[src/rtl/memory_responder.sv]
// rtl/memory_responder.sv - single-port word RAM responder with wait states and Ready pulse
// Optional MEM_BOUNDS_EN: out-of-range addresses (>= Depth) are suppressed and flagged on Err.
module memory_responder #(
    parameter int DataWidth  = 16,
    parameter int AddrWidth  = 8,
    parameter int Depth      = 256,
    parameter int WaitStates = 0
) (
    input  logic                 Clk,
    input  logic                 Reset,
    input  logic                 MEM_En,
    input  logic                 MEM_Wr,
    input  logic [AddrWidth-1:0] Addr,
    input  logic [DataWidth-1:0] DataIn,
    output logic [DataWidth-1:0] DataOut,
    output logic                 Ready,
    output logic                 Busy,
    output logic                 Err
);

    localparam int IdxWidth = (Depth > 1) ? $clog2(Depth) : 1;
    localparam logic [3:0] WaitLoad = 4'(WaitStates);

    typedef enum logic [1:0] {IDLE, WAIT, ACCESS, DONE} state_t;

    state_t               state;
    state_t               state_nxt;
    logic [3:0]           wait_cnt;
    logic                 rd_q;
    logic [AddrWidth-1:0] addr_q;
    logic [DataWidth-1:0] data_q;
    logic [IdxWidth-1:0]  idx;
    logic                 in_range;

    logic [DataWidth-1:0] mem [0:Depth-1];

    assign idx = addr_q[IdxWidth-1:0];

`ifdef MEM_BOUNDS_EN
    logic err_q;

    assign in_range = (int'(addr_q) < Depth);
    assign Err      = (state == DONE) && err_q;

    always_ff @(posedge Clk) begin
        if (Reset) begin
            err_q <= 1'b0;
        end else if (state == ACCESS) begin
            err_q <= !in_range;
        end
    end
`else
    assign in_range = 1'b1;
    assign Err      = 1'b0;
`endif

    always_comb begin
        state_nxt = state;
        Ready     = 1'b0;
        Busy      = 1'b0;
        case (state)
            IDLE: begin
                if (!MEM_En) begin
                    state_nxt = (WaitStates > 0) ? WAIT : ACCESS;
                end
            end
            WAIT: begin
                Busy = 1'b1;
                if (wait_cnt == 4'd1) begin
                    state_nxt = ACCESS;
                end
            end
            ACCESS: begin
                Busy      = 1'b1;
                state_nxt = DONE;
            end
            DONE: begin
                Ready     = 1'b1;
                state_nxt = IDLE;
            end
            default: state_nxt = IDLE;
        endcase
    end

    always_ff @(posedge Clk) begin
        if (Reset) begin
            state    <= IDLE;
            wait_cnt <= 4'd0;
            DataOut  <= '0;
        end else begin
            state <= state_nxt;
            case (state)
                IDLE:    if (!MEM_En) wait_cnt <= WaitLoad;
                WAIT:    wait_cnt <= wait_cnt - 4'd1;
                ACCESS:  if (rd_q) DataOut <= in_range ? mem[idx] : '0;
                default: ;
            endcase
        end
    end

    // Request fields are only meaningful once captured, so they need no reset.
    always_ff @(posedge Clk) begin
        if (state == IDLE && !MEM_En) begin
            addr_q <= Addr;
            rd_q   <= MEM_Wr;
            data_q <= DataIn;
        end
    end

    // A Reset on the committing edge discards the write.
    always_ff @(posedge Clk) begin
        if (!Reset && state == ACCESS && !rd_q && in_range) begin
            mem[idx] <= data_q;
        end
    end

endmodule
[config.mk]
export PLATFORM = ihp-sg13g2
export DESIGN_NAME = memory_responder
export DESIGN_NICKNAME = d
export VERILOG_FILES = /design/src/rtl/memory_responder.sv
export SDC_FILE = /design/constraint.sdc
export NUM_CORES = 2
export LEC_CHECK = 0
export ABC_AREA = 0
export BUFFER_PORTS_ARGS = -buffer_cell sg13g2_buf_4
export CAP_MARGIN = 0
export CORE_MARGIN = 17
export CORE_UTILIZATION = 35
export CTS_CLUSTER_DIAMETER = 30
export DETAILED_ROUTE_END_ITERATION = 10
export SKIP_LAST_GASP = 1
export SYNTH_ARGS = -nofsm -noshare
export SYNTH_HDL_FRONTEND = slang
export SYNTH_SLANG_ARGS = --single-unit
[constraint.sdc]
create_clock -name Clk -period 3.9 [get_ports Clk]
set_input_delay 0.585 -clock Clk [delete_from_list [all_inputs] [get_ports Clk]]
set_output_delay 0.585 -clock Clk [all_outputs]
set_load 0.01 [all_outputs]
==> impl_metrics.prom <==
# TYPE chip_impl_metric gauge
chip_impl_metric{name="finish.net_count",unit=""} 18370
chip_impl_metric{name="drt_first_pass_iters",unit=""} 5
chip_impl_metric{name="dp.final_hpwl",unit="µm"} 623000
chip_impl_metric{name="totalNegativeSetupSlack",unit="ps"} 0
chip_impl_metric{name="power.switching_fraction",unit="%"} 19.1
chip_impl_metric{name="final.setup_skew",unit="ps"} 32.4
chip_impl_metric{name="gr-total-overflow",unit=""} 0
chip_impl_metric{name="setup_viol_count_final",unit=""} 0
chip_impl_metric{name="drt-wirelength-per-cell",unit="µm"} 43.4
chip_impl_metric{name="netlist_area",unit="µm²"} 361000
chip_impl_metric{name="timing.fmax",unit="MHz"} 301
chip_impl_metric{name="syn_inst",unit=""} 12057
chip_impl_metric{name="number_of_buffers_created_by_cts",unit=""} 1580
chip_impl_metric{name="postRouteAntennaNets",unit=""} 0
chip_impl_metric{name="clock_sinks",unit=""} 4143
chip_impl_metric{name="cts_hold_repair.buffers",unit=""} 19
chip_impl_metric{name="overall_power",unit="µW"} 163000
chip_impl_metric{name="ctsResizeCount",unit=""} 0
chip_impl_info{name="end_kind",value="flip-flop"} 1
chip_impl_metric{name="cellInternalPower",unit="µW"} 132000
chip_impl_metric{name="post_synth_num_cell_types",unit=""} 38
chip_impl_metric{name="total_die_area",unit="µm²"} 1100000
chip_impl_info{name="violations",value="max-fanout violations"} 1
chip_impl_metric{name="pwr-share-comb",unit="%"} 10.9
chip_impl_metric{name="dr_total_vias",unit=""} 116186
chip_impl_info{name="crit_type",value="reg2reg"} 1
chip_impl_metric{name="worst_ep_arrival_time",unit="ps"} 3770
chip_impl_metric{name="worstHoldPathCells",unit=""} 2
chip_impl_info{name="unrepaired_setup_endpoints_after_global_routing",value="false"} 1
chip_impl_metric{name="ys.warnings.count",unit=""} 1
chip_impl_metric{name="slew_headroom",unit="%"} 47.7
chip_impl_info{name="netlist_top_cells_area",value="dfrbpq_1, mux2_1, mux4_1"} 1
chip_impl_info{name="synthDominantAreaCellType",value="dfrbpq_1"} 1
chip_impl_metric{name="final_hold_viol_count",unit=""} 0
chip_impl_metric{name="post_route_cells_drive_above_1_share",unit="%"} 15.4
chip_impl_metric{name="p_switching",unit="µW"} 31100
chip_impl_metric{name="static-leakage-power",unit="µW"} 39.6
chip_impl_metric{name="tapCellCount",unit=""} 0
chip_impl_info{name="clockRootBuffer",value="buf_16"} 1
chip_impl_metric{name="clock_latency",unit="ps"} 600
chip_impl_metric{name="p_clk_share",unit="%"} 51.9
chip_impl_metric{name="placed_cells",unit=""} 16737
chip_impl_metric{name="gr-usage-all-layers",unit="%"} 9.47
chip_impl_metric{name="drv_fanout",unit=""} 8
chip_impl_metric{name="worstPathRequired",unit="ps"} 4350
chip_impl_metric{name="syn-mean-instance-area",unit="µm²"} 29.9
chip_impl_metric{name="cts.clk_slew.worst_paths",unit="ps"} 20
chip_impl_info{name="run_status",value="finished, violations left"} 1
chip_impl_info{name="min_path_type",value="in2reg"} 1
chip_impl_metric{name="std_cell_rows",unit=""} 268
chip_impl_metric{name="dp_slack",unit="ps"} 543
chip_impl_metric{name="area_of_the_multi_input_gates",unit="µm²"} 131000
chip_impl_metric{name="antenna_violations_before_repair",unit=""} 34
chip_impl_metric{name="largest_net_degree_at_the_start_of_global_routing",unit=""} 17
chip_impl_metric{name="initial_util",unit="%"} 35.1
chip_impl_metric{name="post-synth-top-area-fraction",unit="%"} 56.2
chip_impl_metric{name="final_cycle_share",unit="%"} 85.1
chip_impl_metric{name="final-seq-area",unit="µm²"} 203000
chip_impl_metric{name="area_of_the_core",unit="µm²"} 1030000
chip_impl_metric{name="number_of_pins_exceeding_their_max_slew_limit_in_the_final_report",unit=""} 0
chip_impl_metric{name="htreeDepth",unit=""} 8
chip_impl_metric{name="drt-total-wl",unit="µm"} 833000
chip_impl_metric{name="maxCapViolCount",unit=""} 0
chip_impl_metric{name="finalWorstSetupSlack",unit="ps"} 581
chip_impl_metric{name="remaining_drc_errors",unit=""} 0
chip_impl_metric{name="die_y",unit="µm"} 1050
chip_impl_metric{name="area_growth_syn_to_layout",unit="%"} 27.8
chip_impl_metric{name="synth_seq_cells",unit=""} 4143
chip_impl_info{name="cts_tree",value="done"} 1
chip_impl_metric{name="power_density",unit="nW/µm²"} 353
chip_impl_metric{name="port_buffers",unit=""} 45
chip_impl_metric{name="grt_pass1_wl",unit="µm"} 1150000
chip_impl_metric{name="r2r_cells",unit=""} 11
chip_impl_metric{name="worst-slew-pin-transition",unit="ps"} 1310
chip_impl_metric{name="die_x",unit="µm"} 1050
chip_impl_metric{name="crit_path_max_fanout",unit=""} 8
chip_impl_info{name="critical_path.startpoint_type",value="flip-flop"} 1
chip_impl_metric{name="top_level_pins",unit=""} 47
chip_impl_metric{name="cts_max_path_buffers",unit=""} 5
chip_impl_metric{name="layout.filler_cells",unit=""} 55356
chip_impl_metric{name="instances_no_fill",unit=""} 19214
chip_impl_metric{name="sequentialPowerShare",unit="%"} 37.2
chip_impl_metric{name="synth-seq-area-share",unit="%"} 56.2
chip_impl_metric{name="cts_post_setup_buffers_inserted",unit=""} 0
chip_impl_metric{name="dr.first_iter.drc_count",unit=""} 6821
chip_impl_metric{name="gp_congestion",unit=""} 0.524
chip_impl_metric{name="hold_ws",unit="ps"} 281
chip_impl_metric{name="vdd_drop_max",unit="V"} 0.00844
chip_impl_metric{name="grt_pass1_vias",unit=""} 125358
chip_impl_metric{name="period_minus_slack",unit="ps"} 3320
chip_impl_metric{name="vias_per_cell",unit=""} 6.05
==> through the flow <==
stage | cell area [µm²] | utilization [%]
after floorplan | 391000 | -
after global placement | 381000 | 37.0
after detailed placement | 381000 | 37.0
after CTS | 461000 | 44.9
after global routing | 461000 | 44.9
final | 462000 | 44.9
==> power by group through the flow <==
stage	clock (µW)	combinational [µW]	sequential (µW)
finish	84500	17700	60700
floorplan	0	13300	60500
CTS	84400	17700	60700
detailed placement	0	17600	61100
global route	86700	18700	60800
global placement	0	17500	61000
==> worst max-delay path, cell delays in order (launching register included) <==
cell and delay (ps):
dfrbpq_1 460, buf_8 210, buf_8 110, buf_8 110, buf_1 200, buf_1 340, buf_1 360, mux4_1 330
mux4_1 270, a22oi_1 440, nand4_1 220, and2_1 110
==> synthesized netlist by cell type (all sizes together) <==
master	instances
nand2	157
xnor2	1
tiehi	1
o21ai	80
and2	31
dfrbpq	4143
nor2	275
nand3	36
inv	24
a21o	7
a22oi	136
nor3	20
nand2b	67
nor4	11
nand4	31
a21oi	49
or2	10
a221oi	41
or3	2
nor2b	13
buf	1456
tielo	1
and3	2
mux2	4328
mux4	1124
and4	11
==> state kept, by name, summed over array words and instances, names as in the netlist <==
name / cells
data_q: 16
addr_q: 8
mem: 4096
state: 2
DataOut: 16
wait_cnt: 4
rd_q: 1
==> path summary, 6_finish.rpt <==
| kind | slack (ps) | end | from |
|---|---|---|---|
| hold / removal | 280 | addr_q[4]$_DFFE_PP_ | Addr[4] |
| setup / recovery | 580 | DataOut[6]$_SDFFE_PP0P_ | addr_q[1]$_DFFE_PP_ |
| setup reg to reg | 580 | DataOut[6]$_SDFFE_PP0P_ | addr_q[1]$_DFFE_PP_ |
| hold reg to reg | 310 | mem[220][2]$_DFFE_PP_ | mem[220][2]$_DFFE_PP_ |
==> per-layer routing <==
metal   vias to the layer above  wire (µm)  global-route usage [%]
Metal2                    54962     404000                    21.1
Metal5                        -       2940                  0.0710
Metal3                     2517     393000                    16.5
Metal4                      173      33900                   0.649
Metal1                    58534          -                       -
==> logic make-up after synthesis <==
kind of cell / Yosys count / synth area share (%)
multiplexers: 5452 / 33.8
XOR/XNOR: 1 / 0.00402
buffers and inverters: 1480 / 7.45
AND/OR/NAND/NOR: 666 / 1.64
other: 2 / 0.00402
flip-flops: 4143 / 56.2
AO/OA/AOI/OAI: 313 / 0.922
==> layout by cell type, fill, tap and decap left out, drive strengths merged, types with 20 or more instances in the layout <==
cell            n
mux2         4328
nand4          31
a21oi          49
a221oi         41
a22oi         136
o21ai          80
nand2b         67
dlygate4sd3    23
mux4         1124
nor2          275
tiehi        4143
and2           31
buf          3731
nand3          36
nor3           20
dfrbpq       4143
nand2         157
inv           725
==> area by class of cell <==
type | instances | area share, %
Sequential cell | 4143 | 44.0
Multi-Input combinational cell | 6432 | 28.4
Clock buffer | 1737 | 16.5
Tie cell | 4144 | 6.52
Timing Repair Buffer | 2017 | 3.58
Clock inverter | 701 | 0.985
Inverter | 24 | 0.0330
Antenna cell | 16 | 0.0189
(Power assumes the default switching activity.)
